## config.mk

```make
export PLATFORM = ihp-sg13g2
export DESIGN_NAME = prog_cntr_sel_ctrl_flat
export DESIGN_NICKNAME = d
export VERILOG_FILES = /design/src/rtl/prog_cntr_sel_ctrl_if.sv /design/src/rtl/prog_cntr_sel_ctrl.sv /design/src/flat_wrapper.sv
export SDC_FILE = /design/constraint.sdc
export NUM_CORES = 1
export LEC_CHECK = 0
export BUFFER_PORTS_ARGS = -buffer_cell sg13g2_buf_2
export CORE_AREA = 18 18 81 84
export CTS_CLUSTER_SIZE = 5
export DETAILED_ROUTE_END_ITERATION = 10
export DIE_AREA = 0 0 99 102
export PLACE_DENSITY = 0.57
export SYNTH_ARGS = -nofsm -noshare
export SYNTH_HDL_FRONTEND = slang
export SYNTH_SLANG_ARGS = --single-unit
```

## constraint.sdc

```tcl
create_clock -name clock -period 1.3 [get_ports clock]
set_input_delay 0.065 -clock clock [delete_from_list [all_inputs] [get_ports clock]]
set_output_delay 0.065 -clock clock [all_outputs]
set_load 0.05 [all_outputs]
```

## src/rtl/prog_cntr_sel_ctrl_if.sv

```systemverilog
// Purpose: request/status bundle between fetch control and the PC-select sequencer.
// Latency: none, wiring only.
// Backpressure: stall is carried as a plain level; no handshake in this bundle.
interface prog_cntr_sel_ctrl_if;
  logic        stall;
  logic        branch_taken;
  logic        ret_req;
  logic        reti_req;
  logic        int_en;
  logic        int_req;
  logic [2:0]  int_vector;
  logic [3:0]  sel_signals;
  logic        prog_cntr_load_en;
  logic        flush;
  logic        int_ack;
  logic [13:0] int_branch_addr;
  logic        in_isr;

  // Fetch/decode side: drives requests, observes the PC mux controls.
  modport master (
    output stall, branch_taken, ret_req, reti_req, int_en, int_req, int_vector,
    input  sel_signals, prog_cntr_load_en, flush, int_ack, int_branch_addr, in_isr
  );

  // Sequencer side.
  modport slave (
    input  stall, branch_taken, ret_req, reti_req, int_en, int_req, int_vector,
    output sel_signals, prog_cntr_load_en, flush, int_ack, int_branch_addr, in_isr
  );
endinterface

```

## src/rtl/prog_cntr_sel_ctrl.sv

```systemverilog
// Purpose: PC-load sequencer choosing next PC / branch / return / interrupt vector; optional nesting via PC_SEL_NESTED_INT_EN.
// Latency: redirects are same-cycle; interrupt vector loads DRAIN_CYCLES+1 cycles after acceptance.
// Backpressure: stall holds the PC and defers every request; it freezes the drain counter and the vector load.
module prog_cntr_sel_ctrl #(
  parameter logic [13:0] INT_VEC_BASE = 14'h0004,
  parameter int unsigned DRAIN_CYCLES = 2,
  parameter int unsigned MAX_NEST     = 4
) (
  input logic                  clock,
  input logic                  reset_n,
  prog_cntr_sel_ctrl_if.slave  pc_if
);

`ifdef PC_SEL_NESTED_INT_EN
  localparam int unsigned DW         = 3;
  localparam int unsigned NEST_LIMIT = MAX_NEST;
`else
  // Single-level build: depth is one bit, so the limit is at most one level.
  localparam int unsigned DW         = 1;
  localparam int unsigned NEST_LIMIT = (MAX_NEST > 1) ? 1 : MAX_NEST;
`endif

  localparam logic [DW-1:0] DEPTH_MAX  = DW'(NEST_LIMIT);
  localparam logic [3:0]    DRAIN_INIT = 4'(DRAIN_CYCLES);

  localparam logic [3:0] SEL_NEXT = 4'b0001;
  localparam logic [3:0] SEL_BR   = 4'b0010;
  localparam logic [3:0] SEL_INT  = 4'b0100;
  localparam logic [3:0] SEL_RET  = 4'b1000;

  typedef enum logic [1:0] {RUN, DRAIN, VECTOR} state_t;

  state_t         state_q, state_d;
  logic [3:0]     drain_cnt_q, drain_cnt_d;
  logic [DW-1:0]  depth_q, depth_d;
  logic [13:0]    int_addr_q, int_addr_d;

  logic [3:0]  sel;
  logic        load_en;
  logic        flush;
  logic        ack;
  logic        masked;
  logic        accept;
  logic [13:0] vec_addr;

  // Vector table entries are 4 bytes apart; the sum wraps within the 14-bit PC space.
  assign vec_addr = INT_VEC_BASE + {9'd0, pc_if.int_vector, 2'b00};
  assign masked   = (depth_q == DEPTH_MAX);
  assign accept   = pc_if.int_req & pc_if.int_en & ~masked;

  // Next-state and same-cycle mux control decode, priority ordered in RUN.
  always_comb begin
    state_d     = state_q;
    drain_cnt_d = drain_cnt_q;
    depth_d     = depth_q;
    int_addr_d  = int_addr_q;
    sel         = SEL_NEXT;
    load_en     = 1'b0;
    flush       = 1'b0;
    ack         = 1'b0;
    case (state_q)
      RUN: begin
        if (pc_if.stall) begin
          // Hold the PC; requests are levels and will be seen again.
          sel = SEL_NEXT;
        end else if (pc_if.reti_req) begin
          sel     = SEL_RET;
          load_en = 1'b1;
          flush   = 1'b1;
          if (depth_q != '0) depth_d = depth_q - DW'(1);
        end else if (pc_if.ret_req) begin
          sel     = SEL_RET;
          load_en = 1'b1;
          flush   = 1'b1;
        end else if (pc_if.branch_taken) begin
          sel     = SEL_BR;
          load_en = 1'b1;
          flush   = 1'b1;
        end else if (accept) begin
          ack         = 1'b1;
          flush       = 1'b1;
          int_addr_d  = vec_addr;
          drain_cnt_d = DRAIN_INIT;
          depth_d     = depth_q + DW'(1);
          state_d     = DRAIN;
        end else begin
          load_en = 1'b1;
        end
      end
      DRAIN: begin
        // Branch/return requests here belong to instructions being flushed.
        flush = 1'b1;
        if (!pc_if.stall) begin
          if (drain_cnt_q <= 4'd1) begin
            drain_cnt_d = 4'd0;
            state_d     = VECTOR;
          end else begin
            drain_cnt_d = drain_cnt_q - 4'd1;
          end
        end
      end
      VECTOR: begin
        sel   = SEL_INT;
        flush = 1'b1;
        if (!pc_if.stall) begin
          load_en = 1'b1;
          state_d = RUN;
        end
      end
      default: state_d = RUN;
    endcase
  end

  // Sequencer state, drain counter, nesting depth and latched vector address.
  always_ff @(posedge clock or negedge reset_n) begin
    if (!reset_n) begin
      state_q     <= RUN;
      drain_cnt_q <= 4'd0;
      depth_q     <= '0;
      int_addr_q  <= 14'd0;
    end else begin
      state_q     <= state_d;
      drain_cnt_q <= drain_cnt_d;
      depth_q     <= depth_d;
      int_addr_q  <= int_addr_d;
    end
  end

  // Controls are forced quiet while reset is asserted, independent of request inputs.
  assign pc_if.sel_signals       = reset_n ? sel : SEL_NEXT;
  assign pc_if.prog_cntr_load_en = load_en & reset_n;
  assign pc_if.flush             = flush & reset_n;
  assign pc_if.int_ack           = ack & reset_n;
  assign pc_if.int_branch_addr   = int_addr_q;
  assign pc_if.in_isr            = (depth_q != '0);

endmodule

```

## src/flat_wrapper.sv

```systemverilog
// flat-port wrapper written by rule: the top's interface ports become plain ports
module prog_cntr_sel_ctrl_flat 
#(
  parameter logic [13:0] INT_VEC_BASE = 14'h0004,
  parameter int unsigned DRAIN_CYCLES = 2,
  parameter int unsigned MAX_NEST     = 4
)
  (clock, reset_n, pc_if_stall, pc_if_branch_taken, pc_if_ret_req, pc_if_reti_req, pc_if_int_en, pc_if_int_req, pc_if_int_vector, pc_if_sel_signals, pc_if_prog_cntr_load_en, pc_if_flush, pc_if_int_ack, pc_if_int_branch_addr, pc_if_in_isr);
  prog_cntr_sel_ctrl_if pc_if_i ();
  input logic clock;
  input logic reset_n;
  input wire logic [$bits(pc_if_i.stall)-1:0] pc_if_stall;
  input wire logic [$bits(pc_if_i.branch_taken)-1:0] pc_if_branch_taken;
  input wire logic [$bits(pc_if_i.ret_req)-1:0] pc_if_ret_req;
  input wire logic [$bits(pc_if_i.reti_req)-1:0] pc_if_reti_req;
  input wire logic [$bits(pc_if_i.int_en)-1:0] pc_if_int_en;
  input wire logic [$bits(pc_if_i.int_req)-1:0] pc_if_int_req;
  input wire logic [$bits(pc_if_i.int_vector)-1:0] pc_if_int_vector;
  output wire logic [$bits(pc_if_i.sel_signals)-1:0] pc_if_sel_signals;
  output wire logic [$bits(pc_if_i.prog_cntr_load_en)-1:0] pc_if_prog_cntr_load_en;
  output wire logic [$bits(pc_if_i.flush)-1:0] pc_if_flush;
  output wire logic [$bits(pc_if_i.int_ack)-1:0] pc_if_int_ack;
  output wire logic [$bits(pc_if_i.int_branch_addr)-1:0] pc_if_int_branch_addr;
  output wire logic [$bits(pc_if_i.in_isr)-1:0] pc_if_in_isr;
  assign pc_if_i.stall = pc_if_stall;
  assign pc_if_i.branch_taken = pc_if_branch_taken;
  assign pc_if_i.ret_req = pc_if_ret_req;
  assign pc_if_i.reti_req = pc_if_reti_req;
  assign pc_if_i.int_en = pc_if_int_en;
  assign pc_if_i.int_req = pc_if_int_req;
  assign pc_if_i.int_vector = pc_if_int_vector;
  assign pc_if_sel_signals = pc_if_i.sel_signals;
  assign pc_if_prog_cntr_load_en = pc_if_i.prog_cntr_load_en;
  assign pc_if_flush = pc_if_i.flush;
  assign pc_if_int_ack = pc_if_i.int_ack;
  assign pc_if_int_branch_addr = pc_if_i.int_branch_addr;
  assign pc_if_in_isr = pc_if_i.in_isr;
  prog_cntr_sel_ctrl #(.INT_VEC_BASE(INT_VEC_BASE), .DRAIN_CYCLES(DRAIN_CYCLES), .MAX_NEST(MAX_NEST)) u_core (.clock(clock), .reset_n(reset_n), .pc_if(pc_if_i));
endmodule
```

## ihp-sg13g2_excerpts/config.mk

```make
# Some lines of ihp-sg13g2/config.mk
# The design's config.mk overrides what is set with ?=.
export DONT_USE_CELLS += \
sg13g2_lgcp_1 \
sg13g2_sighold \
sg13g2_slgcp_1 \
sg13g2_dfrbp_2
export IO_PLACER_V ?= Metal2
export IO_PLACER_H ?= Metal3
export CORE_MARGIN ?= 17.5
export PLACE_DENSITY ?= 0.65
export MIN_ROUTING_LAYER    ?= Metal2
export MAX_ROUTING_LAYER    ?= Metal5
```

## ihp-sg13g2_excerpts/tech.lef

```lef
# Some lines of ihp-sg13g2/lef/sg13g2_tech.lef
LAYER Metal2
  TYPE ROUTING ;
  DIRECTION VERTICAL ;
  PITCH 0.48 ;
  WIDTH 0.20 ;
END Metal2
LAYER Metal3
  TYPE ROUTING ;
  DIRECTION HORIZONTAL ;
  PITCH 0.42 ;
  WIDTH 0.20 ;
END Metal3
LAYER Metal4
  TYPE ROUTING ;
  DIRECTION VERTICAL ;
  PITCH 0.48 ;
  WIDTH 0.20 ;
END Metal4
LAYER Metal5
  TYPE ROUTING ;
  DIRECTION HORIZONTAL ;
  PITCH 0.42 ;
  WIDTH 0.20 ;
END Metal5
# Some lines of ihp-sg13g2/lef/sg13g2_stdcell.lef
SITE CoreSite
  CLASS CORE ;
  SIZE 0.48 BY 3.78 ;
END CoreSite
```

## ihp-sg13g2_excerpts/setRC.tcl

```tcl
# Some lines of ihp-sg13g2/setRC.tcl
# Resistance in kohm and capacitance in pF, per um of wire. Final timing uses extracted values instead.
set_layer_rc -layer Metal2 -resistance 2.53519E-03 -capacitance 1.69121E-04
set_layer_rc -layer Metal3 -resistance 1.54329E-03 -capacitance 1.82832E-04
set_layer_rc -layer Metal4 -resistance 6.31424E-04 -capacitance 1.66454E-04
set_layer_rc -layer Metal5 -resistance 6.84051E-04 -capacitance 8.57431E-05
set_wire_rc -signal -resistance 2.07259E-03 -capacitance 1.73072E-04
set_wire_rc -clock -resistance 2.48603E-03 -capacitance 1.44812E-04
```

## ihp-sg13g2_excerpts/cells.lib

```liberty
/* Parts of the Liberty data used for synthesis and timing (excerpt, values as in the source).
   Cells: for some kinds of gate, the type with the most instances after synthesis of run 1. It also
   covers part of the worst setup path after layout of run 1. Delay tables are given for some arcs
   of that path. The other tables are samples, cut to their first index points. Other cells,
   attributes and tables are omitted. */
/* ihp-sg13g2/lib/sg13g2_stdcell_typ_1p20V_25C.lib */
library (sg13g2_stdcell_typ_1p20V_25C) {
  delay_model : table_lookup;
  capacitive_load_unit (1,pf);
  leakage_power_unit : "1pW";
  time_unit : "1ns";
  voltage_unit : "1V";
  nom_temperature : 25;
  nom_voltage : 1.2;
  operating_conditions (sg13g2_stdcell_typ_1p20V_25C) {
    process : 1;
    temperature : 25;
    voltage : 1.2;
  }
  lu_table_template (TIMING_DELAY_7x7ds1) {
    variable_1 : input_net_transition;
    variable_2 : total_output_net_capacitance;
  }
  power_lut_template (passive_POWER_7x1ds1) {
    variable_1 : input_transition_time;
  }
  cell (sg13g2_a21oi_1) {
    area : 9.072;
    cell_leakage_power : 114.477;
    pin (Y) {
      direction : "output";
      function : "!((A1*A2)+B1)";
      max_capacitance : 0.3;
    }
    pin (A1) {
      direction : "input";
      capacitance : 0.00301392;
    }
    pin (A2) {
      direction : "input";
      capacitance : 0.00304949;
    }
    pin (B1) {
      direction : "input";
      capacitance : 0.00287829;
    }
  }
  cell (sg13g2_buf_1) {
    area : 7.2576;
    cell_leakage_power : 110.317;
    pin (X) {
      direction : "output";
      function : "A";
      max_capacitance : 0.3;
    }
    pin (A) {
      direction : "input";
      capacitance : 0.00226339;
    }
  }
  cell (sg13g2_buf_2) {
    area : 9.072;
    pin (X) {
      direction : "output";
      function : "A";
      max_capacitance : 0.6;
      timing () {
        related_pin : "A";
        timing_sense : positive_unate;
        timing_type : combinational;
        cell_rise (TIMING_DELAY_7x7ds1) {
          index_1 ("0.0186, 0.0966, 0.174, 0.3294, 0.6408, 1.263, 2.5074");
          index_2 ("0.001, 0.0468, 0.078, 0.1296, 0.216, 0.36, 0.6");
          values ( \
            "0.0560683, 0.126202, 0.169967, 0.241918, 0.362315, 0.562233, 0.895548", \
            "0.0935084, 0.164723, 0.20844, 0.280341, 0.400506, 0.601202, 0.934418", \
            "0.117733, 0.190429, 0.234213, 0.306203, 0.42641, 0.626761, 0.960431", \
            "0.152792, 0.229717, 0.272788, 0.344359, 0.46425, 0.664215, 0.997503", \
            "0.200937, 0.287749, 0.330368, 0.401223, 0.520785, 0.719891, 1.05289", \
            "0.26609, 0.368462, 0.411913, 0.48229, 0.601108, 0.800279, 1.13212", \
            "0.354724, 0.48041, 0.528316, 0.600564, 0.719995, 0.917843, 1.24889" \
          );
        }
      }
    }
    pin (A) {
      direction : "input";
      capacitance : 0.00261926;
    }
  }
  cell (sg13g2_dfrbpq_1) {
    area : 48.9888;
    cell_leakage_power : 510.516;
    pin (Q) {
      direction : "output";
      function : "IQ";
      max_capacitance : 0.3;
    }
    pin (CLK) {
      direction : "input";
      capacitance : 0.00276968;
      internal_power () {
        rise_power (passive_POWER_7x1ds1) {
          index_1 ("0.0186, 0.0966, 0.174");
          values ( \
            "0.0110468, 0.0106605, 0.0106869" \
          );
        }
      }
    }
    pin (D) {
      direction : "input";
      capacitance : 0.00141962;
    }
    pin (RESET_B) {
      direction : "input";
      capacitance : 0.00508666;
    }
    ff (IQ,IQN) {
      clear : "RESET_B'";
      clocked_on : "CLK";
      next_state : "D";
    }
  }
  cell (sg13g2_inv_1) {
    area : 5.4432;
    cell_leakage_power : 63.0032;
    pin (Y) {
      direction : "output";
      function : "!(A)";
      max_capacitance : 0.3;
    }
    pin (A) {
      direction : "input";
      capacitance : 0.00286745;
    }
  }
  cell (sg13g2_nand2_1) {
    area : 7.2576;
    pin (Y) {
      direction : "output";
      function : "!(A*B)";
      max_capacitance : 0.3;
      timing () {
        related_pin : "B";
        timing_sense : negative_unate;
        timing_type : combinational;
        cell_fall (TIMING_DELAY_7x7ds1) {
          index_1 ("0.0186, 0.0966, 0.174, 0.3294, 0.6408, 1.263, 2.5074");
          index_2 ("0.001, 0.0234, 0.039, 0.0648, 0.108, 0.18, 0.3");
          values ( \
            "0.0350609, 0.128175, 0.191859, 0.297118, 0.473446, 0.766725, 1.25585", \
            "0.0596944, 0.16506, 0.229528, 0.335047, 0.5114, 0.805367, 1.2942", \
            "0.0739712, 0.196359, 0.264002, 0.370969, 0.547623, 0.84148, 1.33094", \
            "0.0923331, 0.247586, 0.323694, 0.43819, 0.618674, 0.913244, 1.40263", \
            "0.116725, 0.327295, 0.421046, 0.55329, 0.750662, 1.05624, 1.54838", \
            "0.151386, 0.445147, 0.56843, 0.735453, 0.970356, 1.31214, 1.83084", \
            "0.202186, 0.606791, 0.781096, 1.00635, 1.30755, 1.72415, 2.31785" \
          );
        }
      }
    }
    pin (A) {
      direction : "input";
      capacitance : 0.00288593;
    }
    pin (B) {
      direction : "input";
      capacitance : 0.00297812;
    }
  }
  cell (sg13g2_nor2_1) {
    area : 7.2576;
    cell_leakage_power : 82.9235;
    pin (Y) {
      direction : "output";
      function : "!(A+B)";
      max_capacitance : 0.3;
    }
    pin (A) {
      direction : "input";
      capacitance : 0.00304068;
    }
    pin (B) {
      direction : "input";
      capacitance : 0.00291906;
    }
  }
}
```

# ---- Cells and area after synthesis of run 1, for the excerpt's cell types
# lib_cell n area_um2
set synth_cells_by_type {}
lappend synth_cells_by_type {dfrbpq_1 11 538.9}
lappend synth_cells_by_type {buf_1 10 72.6}
lappend synth_cells_by_type {nor2_1 9 65.3}
lappend synth_cells_by_type {inv_1 7 38.1}
lappend synth_cells_by_type {a21oi_1 5 45.4}
lappend synth_cells_by_type {nand2_1 2 14.5}
lappend synth_cells_by_type {{types not in the excerpt (18)} 39 459.0}
lappend synth_cells_by_type {{all cells} 83 1233.7}

# ---- Cell delays on the worst setup path of the routed design of run 1
# Extracted parasitics: loads include the wires, and delays are computed at the effective capacitance, not at the whole load.
dict set report layout_launch {
  kind {register -> output}
  launch_clk_at_ns 0.1688
}
# lib_cell pins edges wire_delay_in_ns input_slew_ns fanout load_pF arc_delay_ns
set layout_arcs {}
lappend layout_arcs {dfrbpq_1 CLK->Q rise->fall 0.0000 0.0727 3 0.0111 0.2050}
lappend layout_arcs {buf_1 A->X fall->fall 0.0001 0.0425 8 0.0355 0.1454}
lappend layout_arcs {nor2_1 A->Y fall->rise 0.0002 0.1153 2 0.0079 0.1122}
lappend layout_arcs {nand2_1 B->Y rise->fall 0.0000 0.0913 3 0.0118 0.1085}
lappend layout_arcs {inv_1 A->Y fall->rise 0.0001 0.0862 2 0.0081 0.0640}
lappend layout_arcs {and4_1 C->X rise->rise 0.0001 0.0514 1 0.0032 0.1559}
lappend layout_arcs {buf_2 A->X rise->rise 0.0000 0.0396 1 0.0535 0.1454}
dict set report layout_capture {
  arrival_ns 1.1065
  t_required_ns 1.2350
  setup_slack_ns 0.1285
}

==> impl_metrics.prom, run 1 <==
# TYPE chip_impl_metric gauge
chip_impl_metric{name="yosys_warnings",unit=""} 1
chip_impl_metric{name="power_density",unit="mW/mm^2"} 795
chip_impl_metric{name="wl_metal2",unit="microns"} 1410
chip_impl_metric{name="worst_ep_required_time",unit="ps"} 1240
chip_impl_metric{name="design.die.area",unit="sq mm"} 0.0101
chip_impl_info{name="setup.worst_path.start_class",value="flip-flop"} 1
chip_impl_info{name="status",value="completed"} 1
chip_impl_metric{name="synth_seq_area_share",unit="%"} 43.7
chip_impl_metric{name="cts_hold_repair.buffers",unit=""} 0
chip_impl_metric{name="wl_per_cell",unit="microns"} 22.0
chip_impl_metric{name="dr_wl_metal3",unit="microns"} 1060
chip_impl_metric{name="first_global_vias",unit=""} 627
chip_impl_metric{name="grt_max_degree",unit=""} 9
chip_impl_info{name="cts-root-buf",value="sg13g2_buf_2"} 1
chip_impl_info{name="most_common_cell_in_the_synthesized_netlist",value="sg13g2_dfrbpq_1"} 1
chip_impl_metric{name="io-pin-count",unit=""} 33
chip_impl_metric{name="hpwl_after_detailed_placement",unit="microns"} 2140
chip_impl_metric{name="chipHeight",unit="microns"} 102
chip_impl_metric{name="worst_ep_arrival_time",unit="ps"} 1110
chip_impl_metric{name="worst-path-max-fanout",unit=""} 8
chip_impl_metric{name="synth.ff_latch_count",unit=""} 11
chip_impl_metric{name="finish.net_count",unit=""} 127
chip_impl_metric{name="fmaxAchievable",unit="GHz"} 0.854
chip_impl_info{name="netlist_top_cells_count",value="sg13g2_dfrbpq_1 (11), sg13g2_buf_1 (10), sg13g2_nor2_1 (9), sg13g2_inv_1 (7), sg13g2_nor3_1 (7)"} 1
chip_impl_metric{name="grt_first_pass_wirelength",unit="microns"} 4030
chip_impl_metric{name="number_of_sinks_driven_by_the_clock_tree",unit=""} 11
chip_impl_metric{name="areaGrowthSynthToFinish",unit="%"} 21.0
chip_impl_metric{name="final-hold-violation-count",unit=""} 0
chip_impl_info{name="synth_top_area_cells",value="sg13g2_dfrbpq_1 (44%), sg13g2_buf_1 (5.9%), sg13g2_nor2_1 (5.3%)"} 1
chip_impl_metric{name="timing.final.crit_period",unit="ps"} 1170
chip_impl_info{name="type_of_element_capturing_the_critical_path",value="output pin"} 1
chip_impl_metric{name="static-leakage-power",unit="nW"} 160
chip_impl_info{name="synthFlopType",value="sg13g2_dfrbpq_1"} 1
chip_impl_metric{name="port_buffers",unit=""} 22
chip_impl_info{name="rsz0062_at_grt",value="no"} 1
chip_impl_metric{name="clk_path_buf_depth",unit=""} 2
chip_impl_info{name="yosys.area.top_type",value="sg13g2_dfrbpq_1"} 1
chip_impl_metric{name="chipWidth",unit="microns"} 99
chip_impl_metric{name="cts_htree_levels",unit=""} 1
chip_impl_info{name="tritoncts_clock_tree",value="built"} 1
chip_impl_metric{name="tritoncts.num_buffers",unit=""} 3
chip_impl_metric{name="clkTransAtPathRegs",unit="ps"} 70
chip_impl_metric{name="grt_antenna_before_repair",unit=""} 0
chip_impl_metric{name="max_cap_viol_count",unit=""} 0
chip_impl_metric{name="overflow",unit=""} 0
chip_impl_metric{name="drt_pre_antenna_iters",unit=""} 4
chip_impl_metric{name="synthesis.area_per_instance",unit="sq um"} 14.9
chip_impl_metric{name="metal4_wirelength",unit="microns"} 53
chip_impl_metric{name="vdd.ir_drop.worst",unit="V"} 0.00443
chip_impl_metric{name="layout-drive-gt1-share",unit="%"} 25.2
chip_impl_metric{name="slew_of_the_pin_with_the_lowest_slew_margin",unit="ps"} 240
chip_impl_info{name="worst-setup-path-type",value="flip-flop to output pin"} 1
chip_impl_metric{name="postLayoutCoreUtil",unit="%"} 37.2
chip_impl_info{name="holdCritPathClass",value="primary input to flip-flop"} 1
chip_impl_metric{name="timing.final.setup_violations",unit=""} 0
chip_impl_metric{name="area_share_of_the_leading_cell_type_in_the_synthesized_netlist",unit="%"} 43.7
chip_impl_metric{name="synth_cell_types",unit=""} 24
chip_impl_metric{name="placeableCoreArea",unit="sq mm"} 0.00401
chip_impl_metric{name="routed_via_density",unit=""} 5.21
chip_impl_metric{name="crit_path_max_incr_delay",unit="ps"} 210
chip_impl_metric{name="fp-row-count",unit=""} 17
chip_impl_metric{name="cts_resized",unit=""} 0
chip_impl_metric{name="starting_density_of_the_core",unit="%"} 30.8
chip_impl_metric{name="grt.total_usage",unit="%"} 3.71
chip_impl_info{name="crit_path_top_delay_cell",value="sg13g2_dfrbpq_1"} 1
chip_impl_metric{name="finalSetupTns",unit="ps"} 0
chip_impl_metric{name="netlist_instances",unit=""} 83
chip_impl_metric{name="num-fill-cells",unit=""} 278
chip_impl_info{name="timing.critical_path.cells",value="buf_1 > nor2_1 > nand2_1 > inv_1 > and4_1 > buf_2"} 1
chip_impl_metric{name="drv_fanout",unit=""} 0
chip_impl_metric{name="route.antenna.remaining_nets",unit=""} 0
chip_impl_metric{name="post_synth_instance_area",unit="sq mm"} 0.00123
chip_impl_metric{name="final_min_period_over_clock_period",unit="%"} 90.1
chip_impl_metric{name="maxSlewHeadroom",unit="%"} 90.4
chip_impl_metric{name="number_of_remaining_drc_errors",unit=""} 0
chip_impl_metric{name="finalWirelength",unit="microns"} 2530
chip_impl_metric{name="antenna_cells_inserted",unit=""} 0
chip_impl_metric{name="final_max_slew_viol_count",unit=""} 0
chip_impl_metric{name="initialDrtViolationCount",unit=""} 46
chip_impl_metric{name="finalWeightedCongestion",unit=""} 0.508
chip_impl_metric{name="num_vias",unit=""} 599
chip_impl_metric{name="source_to_sink_clock_delay_at_the_later_pin_of_the_worst_skew_pair",unit="ps"} 170
chip_impl_metric{name="num_tap_cells",unit=""} 0
chip_impl_metric{name="fin_worst_skew",unit="ps"} 8.38
==> worst paths after layout <==
kind	start	to	slack, ps	depth (start not counted)
hold / removal	pc_if_reti_req	u_core.pc_if.in_isr$_DFFE_PN0P_	40	2
min in group asynchronous	reset_n	u_core.state_q[1]$_DFFE_PN0P_	110	1
setup reg to reg	u_core.state_q[1]$_DFFE_PN0P_	u_core.pc_if.int_branch_addr[5]$_DFFE_PN0P_	260	5
max in group asynchronous	reset_n	u_core.pc_if.int_branch_addr[4]$_DFFE_PN0P_	800	3
hold reg to reg	u_core.drain_cnt_q[3]$_DFFE_PN0P_	u_core.drain_cnt_q[3]$_DFFE_PN0P_	300	2
setup / recovery	u_core.state_q[0]$_DFFE_PN0P_	pc_if_sel_signals[1]	130	6
==> where the power goes <==
part / switching, mW / internal, mW
clock network: 0.0739 / 0.0486
registers: 0.0458 / 0.610
logic: 0.265 / 0.144
==> layout make-up <==
class | count | area (sq um) | area share [%]
sequential | 11 | 539 | 36.1
clock buffer | 3 | 27.2 | 1.82
timing repair buffer | 30 | 258 | 17.3
clock inverter | 1 | 5.44 | 0.365
tie | 10 | 72.6 | 4.86
multi-input combinational | 53 | 553 | 37.1
inverter | 7 | 38.1 | 2.55
==> stage by stage <==
| stage | power [mW] | setup slack, ps | hold slack (ps) | cells | instance area (sq um) |
|---|---|---|---|---|---|
| after floorplan | 0.991 | 230 | 137 | 92 | 1300 |
| after global placement | 1.07 | 314 | 222 | 108 | 1440 |
| after detailed placement | 1.08 | 264 | 225 | 108 | 1440 |
| after CTS | 1.20 | 53.2 | 30.8 | 112 | 1470 |
| after global routing | 1.26 | 18.6 | 27.9 | 115 | 1490 |
| final | 1.19 | 129 | 39.0 | 115 | 1490 |
==> cells by family after synthesis <==
logic type / count (synthesis) / synth area share [%]
other: 1 / 0.588
AND/OR/NAND/NOR: 34 / 26.2
flip-flops: 11 / 43.7
XOR/XNOR: 2 / 2.35
buffers and inverters: 18 / 10.9
AO/OA/AOI/OAI: 14 / 11.5
multiplexers: 3 / 4.85
==> what timing repair did <==
action	4_1_cts	5_1_grt
endpoints found under the setup margin	0	1
endpoints found under the hold margin	0	0
setup buffers	0	3
==> registers in the layout, summed over array words and instances, names as in the netlist <==
name / flops
u_core.drain_cnt_q: 4
u_core.pc_if.in_isr: 1
u_core.state_q: 2
u_core.pc_if.int_branch_addr: 4
==> worst max-delay path: cells and delay by family, from the launching register on <==
kind	cells	cell delay, ps
AND/OR/NAND/NOR	3	380
flip-flops	1	210
buffers and inverters	3	360
==> layout by cell type, fill, tap and decap left out, drive strengths merged <==
master and n:
dfrbpq 11, and2 3, nand3b 1, a21oi 5, or3 3, or2 1
nor4 3, xor2 1, mux2 3, inv 8, and4 1, nor3 8
nand2b 2, a22oi 2, buf 33, tielo 10, xnor2 1, nor2 9
nand2 2, nand4 1, a21o 3, o21ai 4
==> per-layer routing <==
metal   GRT usage (%)  up-vias  part of all wire (%)
Metal3           5.46        9                    42
Metal1              -      338                     -
Metal5              0        -                     0
Metal2           9.83      252                    56
Metal4              0        0                   2.1
Note: power is estimated with default switching activity, not from simulation.
==> run 2: changes to the inputs <==
CTS_BUF_LIST = sg13g2_buf_16   (was not set)
==> run 2 against run 1 <==
Effect of this change:
- combinational power barely moved
- maximum frequency rose by 1.3%
- core utilization rose by 2.2 points
- register-to-register slack barely moved
- non-clock buffer count fell by 3
- worst hold slack improved by 58 ps
- first-iteration DRC count rose by 4.3%
- critical endpoint is now pc_if_int_ack
- highest routed layer unchanged
==> impl_metrics.prom, run 2 (same netlist as run 1, synthesis figures left out) <==
# TYPE chip_impl_metric gauge
chip_impl_info{name="status",value="completed"} 1
chip_impl_metric{name="routed_via_density",unit=""} 5.27
chip_impl_metric{name="vdd.ir_drop.worst",unit="V"} 0.00445
chip_impl_metric{name="layout-drive-gt1-share",unit="%"} 25.9
chip_impl_metric{name="design.die.area",unit="sq mm"} 0.0101
chip_impl_info{name="layout.cells.most_common_list",value="sg13g2_buf_2 (22), sg13g2_dfrbpq_1 (11), sg13g2_tielo (10), sg13g2_nor2_1 (9), sg13g2_inv_1 (8)"} 1
chip_impl_info{name="worst-setup-path-type",value="flip-flop to output pin"} 1
chip_impl_metric{name="worst_ep_arrival_time",unit="ps"} 1090
chip_impl_info{name="layout_commonest_cell",value="sg13g2_buf_2"} 1
chip_impl_metric{name="grt_antenna_before_repair",unit=""} 0
chip_impl_metric{name="grt.total_usage",unit="%"} 3.82
chip_impl_info{name="crit_path_top_delay_cell",value="sg13g2_nor3_2"} 1
chip_impl_metric{name="num_vias",unit=""} 590
chip_impl_metric{name="chipHeight",unit="microns"} 102
chip_impl_metric{name="areaGrowthSynthToFinish",unit="%"} 28.1
chip_impl_metric{name="number_of_remaining_drc_errors",unit=""} 0
chip_impl_metric{name="io-pin-count",unit=""} 33
chip_impl_metric{name="cts_resized",unit=""} 0
chip_impl_info{name="cts-root-buf",value="sg13g2_buf_16"} 1
chip_impl_metric{name="wl_per_cell",unit="microns"} 22.7
chip_impl_metric{name="number_of_sinks_driven_by_the_clock_tree",unit=""} 11
chip_impl_metric{name="slew_of_the_pin_with_the_lowest_slew_margin",unit="ps"} 290
chip_impl_metric{name="fin_worst_skew",unit="ps"} 1.19
chip_impl_metric{name="switching_power",unit="mW"} 0.421
chip_impl_metric{name="placeableCoreArea",unit="sq mm"} 0.00401
chip_impl_metric{name="clkTransAtPathRegs",unit="ps"} 20
chip_impl_info{name="timing.critical_path.cells",value="nand3b_1 > nor3_2 > and2_1 > buf_2"} 1
chip_impl_metric{name="port_buffers",unit=""} 22
chip_impl_metric{name="first_global_vias",unit=""} 628
chip_impl_metric{name="hpwl_after_detailed_placement",unit="microns"} 2140
chip_impl_metric{name="post-cts-setup-buffer-count",unit=""} 0
chip_impl_info{name="holdCritPathClass",value="primary input to flip-flop"} 1
chip_impl_metric{name="finish.net_count",unit=""} 124
chip_impl_metric{name="p_int",unit="mW"} 1.10
chip_impl_metric{name="max_cap_viol_count",unit=""} 0
chip_impl_metric{name="chipWidth",unit="microns"} 99
chip_impl_metric{name="final_min_period_over_clock_period",unit="%"} 88.9
chip_impl_metric{name="cts_hold_repair.buffers",unit=""} 0
chip_impl_info{name="path_delay_family",value="simple AND/OR/NAND/NOR gates"} 1
chip_impl_info{name="setup.worst_path.start_class",value="flip-flop"} 1
chip_impl_metric{name="power_density",unit="mW/mm^2"} 961
chip_impl_metric{name="p_total",unit="mW"} 1.52
chip_impl_metric{name="fp-row-count",unit=""} 17
chip_impl_metric{name="power.combinational.fraction",unit="%"} 26.9
chip_impl_metric{name="grt_first_pass_wirelength",unit="microns"} 4070
chip_impl_metric{name="static-leakage-power",unit="nW"} 157
chip_impl_metric{name="final_max_slew_viol_count",unit=""} 0
chip_impl_metric{name="tritoncts.num_buffers",unit=""} 3
chip_impl_metric{name="cts_htree_levels",unit=""} 1
chip_impl_metric{name="maxSlewHeadroom",unit="%"} 88.4
chip_impl_metric{name="power.clock.fraction",unit="%"} 29.5
chip_impl_metric{name="worst_ep_required_time",unit="ps"} 1240
chip_impl_metric{name="initialDrtViolationCount",unit=""} 48
chip_impl_metric{name="overflow",unit=""} 0
chip_impl_metric{name="timing.final.setup_violations",unit=""} 0
chip_impl_metric{name="antenna_cells_inserted",unit=""} 0
chip_impl_metric{name="crit_path_max_incr_delay",unit="ps"} 300
chip_impl_metric{name="timing.final.crit_period",unit="ps"} 1160
chip_impl_metric{name="power.switching_fraction",unit="%"} 27.7
chip_impl_metric{name="drv_fanout",unit=""} 0
chip_impl_metric{name="starting_density_of_the_core",unit="%"} 30.8
chip_impl_metric{name="num_tap_cells",unit=""} 0
chip_impl_metric{name="drt_pre_antenna_iters",unit=""} 4
chip_impl_metric{name="final-hold-violation-count",unit=""} 0
chip_impl_info{name="type_of_element_capturing_the_critical_path",value="output pin"} 1
chip_impl_metric{name="clk_path_buf_depth",unit=""} 2
chip_impl_metric{name="postLayoutCoreUtil",unit="%"} 39.4
chip_impl_metric{name="worst-path-max-fanout",unit=""} 8
chip_impl_info{name="rsz0062_at_grt",value="no"} 1
chip_impl_metric{name="source_to_sink_clock_delay_at_the_later_pin_of_the_worst_skew_pair",unit="ps"} 120
chip_impl_metric{name="grt_max_degree",unit=""} 9
chip_impl_info{name="tritoncts_clock_tree",value="built"} 1
chip_impl_metric{name="finalWeightedCongestion",unit=""} 0.508
chip_impl_metric{name="finalSetupTns",unit="ps"} 0
chip_impl_metric{name="fmaxAchievable",unit="GHz"} 0.865
chip_impl_metric{name="power.share.sequential",unit="%"} 43.6
chip_impl_metric{name="finalWirelength",unit="microns"} 2540
chip_impl_metric{name="route.antenna.remaining_nets",unit=""} 0
chip_impl_metric{name="worstPathBufferInverterCount",unit=""} 1
-- run 2: cell types whose count changed in the layout (fill, tap and decap cells not counted), sizes merged --
cell,before,now
buf,33,30
-- run 2: path summary, 6_finish.rpt --
path                                                   startpoint                                     endpoint  slack, ps  cells past startpoint
worst min-delay path                               pc_if_reti_req              u_core.pc_if.in_isr$_DFFE_PN0P_        100                      2
max in group asynchronous                                 reset_n  u_core.pc_if.int_branch_addr[4]$_DFFE_PN0P_        750                      3
worst max register to register    u_core.pc_if.in_isr$_DFFE_PN0P_  u_core.pc_if.int_branch_addr[4]$_DFFE_PN0P_        260                      3
worst min register to register  u_core.drain_cnt_q[3]$_DFFE_PN0P_            u_core.drain_cnt_q[3]$_DFFE_PN0P_        290                      2
worst max-delay path              u_core.pc_if.in_isr$_DFFE_PN0P_                                pc_if_int_ack        140                      4
min in group asynchronous                                 reset_n                u_core.state_q[1]$_DFFE_PN0P_        170                      1
-- run 2: power groups by stage --
stage / combinational [mW] / clock, mW / sequential, mW
3_5_place_dp: 0.411 / 0 / 0.667
2_1_floorplan: 0.266 / 0 / 0.725
5_1_grt: 0.449 / 0.473 / 0.674
4_1_cts: 0.412 / 0.457 / 0.664
3_3_place_gp: 0.406 / 0 / 0.666
6_report: 0.409 / 0.449 / 0.662
-- run 2: worst reg2reg max path: cells and delay by family (launching register included) --
kind          cells  stage delay [ps]
flops             1              180
mux               1              240
simple gates      2              500
-- run 2: through the flow --
step	area [sq um]	worst slack, ps	instances	hold slack [ps]
global route	1580	73.5	112	101
detailed placement	1440	264	108	225
CTS	1580	129	112	91.9
floorplan	1300	230	92	137
finish	1580	144	112	97.4
global placement	1440	314	108	222
-- run 2: final cells by class --
type	count	area, sq um
Multi-Input combinational cell	53	553
Clock buffer	3	136
Inverter	7	38.1
Clock inverter	1	5.44
Fill cell	274	2430
Timing Repair Buffer	27	236
Tie cell	10	72.6
Sequential cell	11	539
-- run 2: per-layer routing --
layer	vias to the layer above	global-route usage (%)	wire length, microns
Metal4	0	0	26
Metal2	252	10.3	1470
Metal1	332	-	-
Metal3	6	5.46	1050
Metal5	-	0	0
==> run 3: changes to the inputs <==
PLACE_DENSITY = 0.59   (was 0.57)
clock period = 1 ns   (was 1.3 ns; I/O delays follow)
==> run 3 against run 2 <==
Effect of this change:
- first-iteration DRC count decreased by 19%
- largest power group unchanged
- core utilization up 2.1 points
- clock power rose by 28%
- clock skew is essentially flat
- global-route usage fell by 0.11 points
- sequential share of layout area shrank 1.6 points
- non-clock buffer count is 4 higher
==> impl_metrics.prom, run 3 (same netlist as run 1, synthesis figures left out) <==
# TYPE chip_impl_metric gauge
chip_impl_info{name="status",value="completed"} 1
chip_impl_info{name="worst-setup-path-type",value="flip-flop to output pin"} 1
chip_impl_metric{name="vdd.ir_drop.worst",unit="V"} 0.00363
chip_impl_info{name="type_of_element_capturing_the_critical_path",value="output pin"} 1
chip_impl_metric{name="grt_first_pass_wirelength",unit="microns"} 4080
chip_impl_metric{name="number_of_sinks_driven_by_the_clock_tree",unit=""} 11
chip_impl_metric{name="finalSetupTns",unit="ps"} 0
chip_impl_info{name="layout_commonest_cell",value="sg13g2_buf_2"} 1
chip_impl_metric{name="finish.net_count",unit=""} 128
chip_impl_metric{name="preCtsSetupSlack",unit="ps"} 44.8
chip_impl_metric{name="drv_fanout",unit=""} 0
chip_impl_metric{name="placeableCoreArea",unit="sq mm"} 0.00401
chip_impl_metric{name="num_vias",unit=""} 644
chip_impl_metric{name="drt_pre_antenna_iters",unit=""} 4
chip_impl_metric{name="num_tap_cells",unit=""} 0
chip_impl_metric{name="finalWorstSetupSlack",unit="ps"} 46.3
chip_impl_metric{name="worst_ep_arrival_time",unit="ps"} 900
chip_impl_metric{name="finalWeightedCongestion",unit=""} 0.470
chip_impl_metric{name="tritoncts.num_buffers",unit=""} 3
chip_impl_metric{name="grt_max_degree",unit=""} 9
chip_impl_metric{name="max_cap_viol_count",unit=""} 0
chip_impl_metric{name="final_min_period_over_clock_period",unit="%"} 95.4
chip_impl_metric{name="dr_wl_metal3",unit="microns"} 1090
chip_impl_metric{name="starting_density_of_the_core",unit="%"} 30.8
chip_impl_metric{name="hpwl_after_detailed_placement",unit="microns"} 2200
chip_impl_metric{name="fp-row-count",unit=""} 17
chip_impl_metric{name="finalWirelength",unit="microns"} 2660
chip_impl_metric{name="grt_antenna_before_repair",unit=""} 0
chip_impl_metric{name="static-leakage-power",unit="nW"} 154
chip_impl_metric{name="fmaxAchievable",unit="GHz"} 1.05
chip_impl_metric{name="postLayoutCoreUtil",unit="%"} 41.5
chip_impl_metric{name="p_total",unit="mW"} 2.01
chip_impl_metric{name="number_of_remaining_drc_errors",unit=""} 0
chip_impl_metric{name="final_max_slew_viol_count",unit=""} 0
chip_impl_metric{name="route.antenna.remaining_nets",unit=""} 0
chip_impl_metric{name="final-hold-violation-count",unit=""} 0
chip_impl_metric{name="wl_metal2",unit="microns"} 1460
chip_impl_metric{name="source_to_sink_clock_delay_at_the_later_pin_of_the_worst_skew_pair",unit="ps"} 120
chip_impl_metric{name="clk_path_buf_depth",unit=""} 2
chip_impl_metric{name="postPlaceCellArea",unit="sq mm"} 0.00146
chip_impl_metric{name="timing.final.crit_period",unit="ps"} 954
chip_impl_metric{name="num-fill-cells",unit=""} 267
chip_impl_info{name="tritoncts_clock_tree",value="built"} 1
chip_impl_metric{name="overflow",unit=""} 0
chip_impl_metric{name="maxSlewHeadroom",unit="%"} 89.8
chip_impl_metric{name="metal4_wirelength",unit="microns"} 109
chip_impl_metric{name="timing.final.setup_violations",unit=""} 0
chip_impl_metric{name="routed_via_density",unit=""} 5.55
chip_impl_metric{name="antenna_cells_inserted",unit=""} 0
chip_impl_metric{name="initialDrtViolationCount",unit=""} 39
chip_impl_info{name="cts-root-buf",value="sg13g2_buf_16"} 1
chip_impl_metric{name="slew_of_the_pin_with_the_lowest_slew_margin",unit="ps"} 255
chip_impl_metric{name="power_density",unit="mW/mm^2"} 1210
chip_impl_info{name="layout.cells.most_common_list",value="sg13g2_buf_2 (21), sg13g2_tielo (10), sg13g2_dfrbpq_1 (10), sg13g2_inv_1 (8)"} 1
chip_impl_metric{name="first_global_vias",unit=""} 657
chip_impl_metric{name="cts_htree_levels",unit=""} 1
chip_impl_metric{name="clkTransAtPathRegs",unit="ps"} 20
chip_impl_metric{name="post-route-cell-area",unit="sq mm"} 0.00167
chip_impl_metric{name="wl_per_cell",unit="microns"} 22.9
chip_impl_metric{name="areaGrowthSynthToFinish",unit="%"} 35.0
chip_impl_metric{name="worst-path-max-fanout",unit=""} 3
chip_impl_info{name="holdCritPathClass",value="primary input to flip-flop"} 1
chip_impl_metric{name="design.die.area",unit="sq mm"} 0.0101
chip_impl_metric{name="worst_ep_required_time",unit="ps"} 950
chip_impl_metric{name="port_buffers",unit=""} 22
chip_impl_info{name="rsz0062_at_grt",value="yes"} 1
chip_impl_metric{name="chipWidth",unit="microns"} 99
chip_impl_metric{name="layout-drive-gt1-share",unit="%"} 31.9
chip_impl_metric{name="fin_worst_skew",unit="ps"} 1.05
chip_impl_metric{name="cts_hold_repair.buffers",unit=""} 0
chip_impl_metric{name="io-pin-count",unit=""} 33
chip_impl_metric{name="grt.total_usage",unit="%"} 3.70
chip_impl_info{name="setup.worst_path.start_class",value="flip-flop"} 1
chip_impl_metric{name="chipHeight",unit="microns"} 102
[run 3: changes by cell type in the layout (fill, tap and decap cells not counted)]
cell	before	now
sg13g2_buf_2	22	21
sg13g2_buf_4	0	4
sg13g2_buf_8	0	1
sg13g2_dfrbpq_1	11	10
sg13g2_dfrbpq_2	0	1
sg13g2_nand2_1	2	1
sg13g2_nand2_2	0	1
sg13g2_nor2_1	9	7
sg13g2_nor2_2	0	2
[run 3: layout make-up]
type / instances / area [sq um] / area share [%]
Multi-Input combinational cell: 53 / 564 / 33.9
Inverter: 7 / 38.1 / 2.29
Clock inverter: 1 / 5.44 / 0.327
Timing Repair Buffer: 31 / 308 / 18.5
Tie cell: 10 / 72.6 / 4.36
Sequential cell: 11 / 541 / 32.5
Clock buffer: 3 / 136 / 8.17
[run 3: timing repair]
item,in CTS,in global routing
pin swaps,1,1
resized for setup,5,7
endpoints found under the setup margin,4,6
setup buffers,1,0
[run 3: per-stage QoR]
step                instances  hold slack [ps]
floorplan                  92              122
global placement          111              210
detailed placement        111              211
CTS                       116             84.2
global route              116             91.5
finish                    116             88.9
[run 3: power by group]
group | switching (mW) | total (mW) | internal [mW]
Clock | 0.136 | 0.576 | 0.439
Combinational | 0.360 | 0.572 | 0.212
Sequential | 0.0645 | 0.867 | 0.803
[run 3: metal layers]
metal | up-vias | GRT usage (%) | share of wire, %
Metal1 | 341 | - | -
Metal2 | 283 | 10.0 | 55
Metal3 | 20 | 5.28 | 41
Metal4 | 0 | 0 | 4.1
Metal5 | - | 0 | 0
[run 3: path summary, 6_finish.rpt]
path	from	to	slack (ps)	depth (start not counted)
min in group asynchronous	reset_n	u_core.state_q[1]$_DFFE_PN0P_	140	1
max in group asynchronous	reset_n	u_core.drain_cnt_q[2]$_DFFE_PN0P_	420	3
setup / recovery	u_core.pc_if.in_isr$_DFFE_PN0P_	pc_if_flush	50	6
hold / removal	pc_if_reti_req	u_core.pc_if.in_isr$_DFFE_PN0P_	90	2
hold reg to reg	u_core.drain_cnt_q[3]$_DFFE_PN0P_	u_core.drain_cnt_q[3]$_DFFE_PN0P_	290	2
setup reg to reg	u_core.state_q[1]$_DFFE_PN0P_	u_core.drain_cnt_q[2]$_DFFE_PN0P_	80	4
[run 3: worst max-delay path, cell delays in order (launching register included)]
cell	delay, ps
sg13g2_dfrbpq_2	180
sg13g2_nand3b_1	140
sg13g2_buf_2	120
sg13g2_a21oi_1	80
sg13g2_nor3_1	50
sg13g2_nor2_1	70
sg13g2_buf_4	140
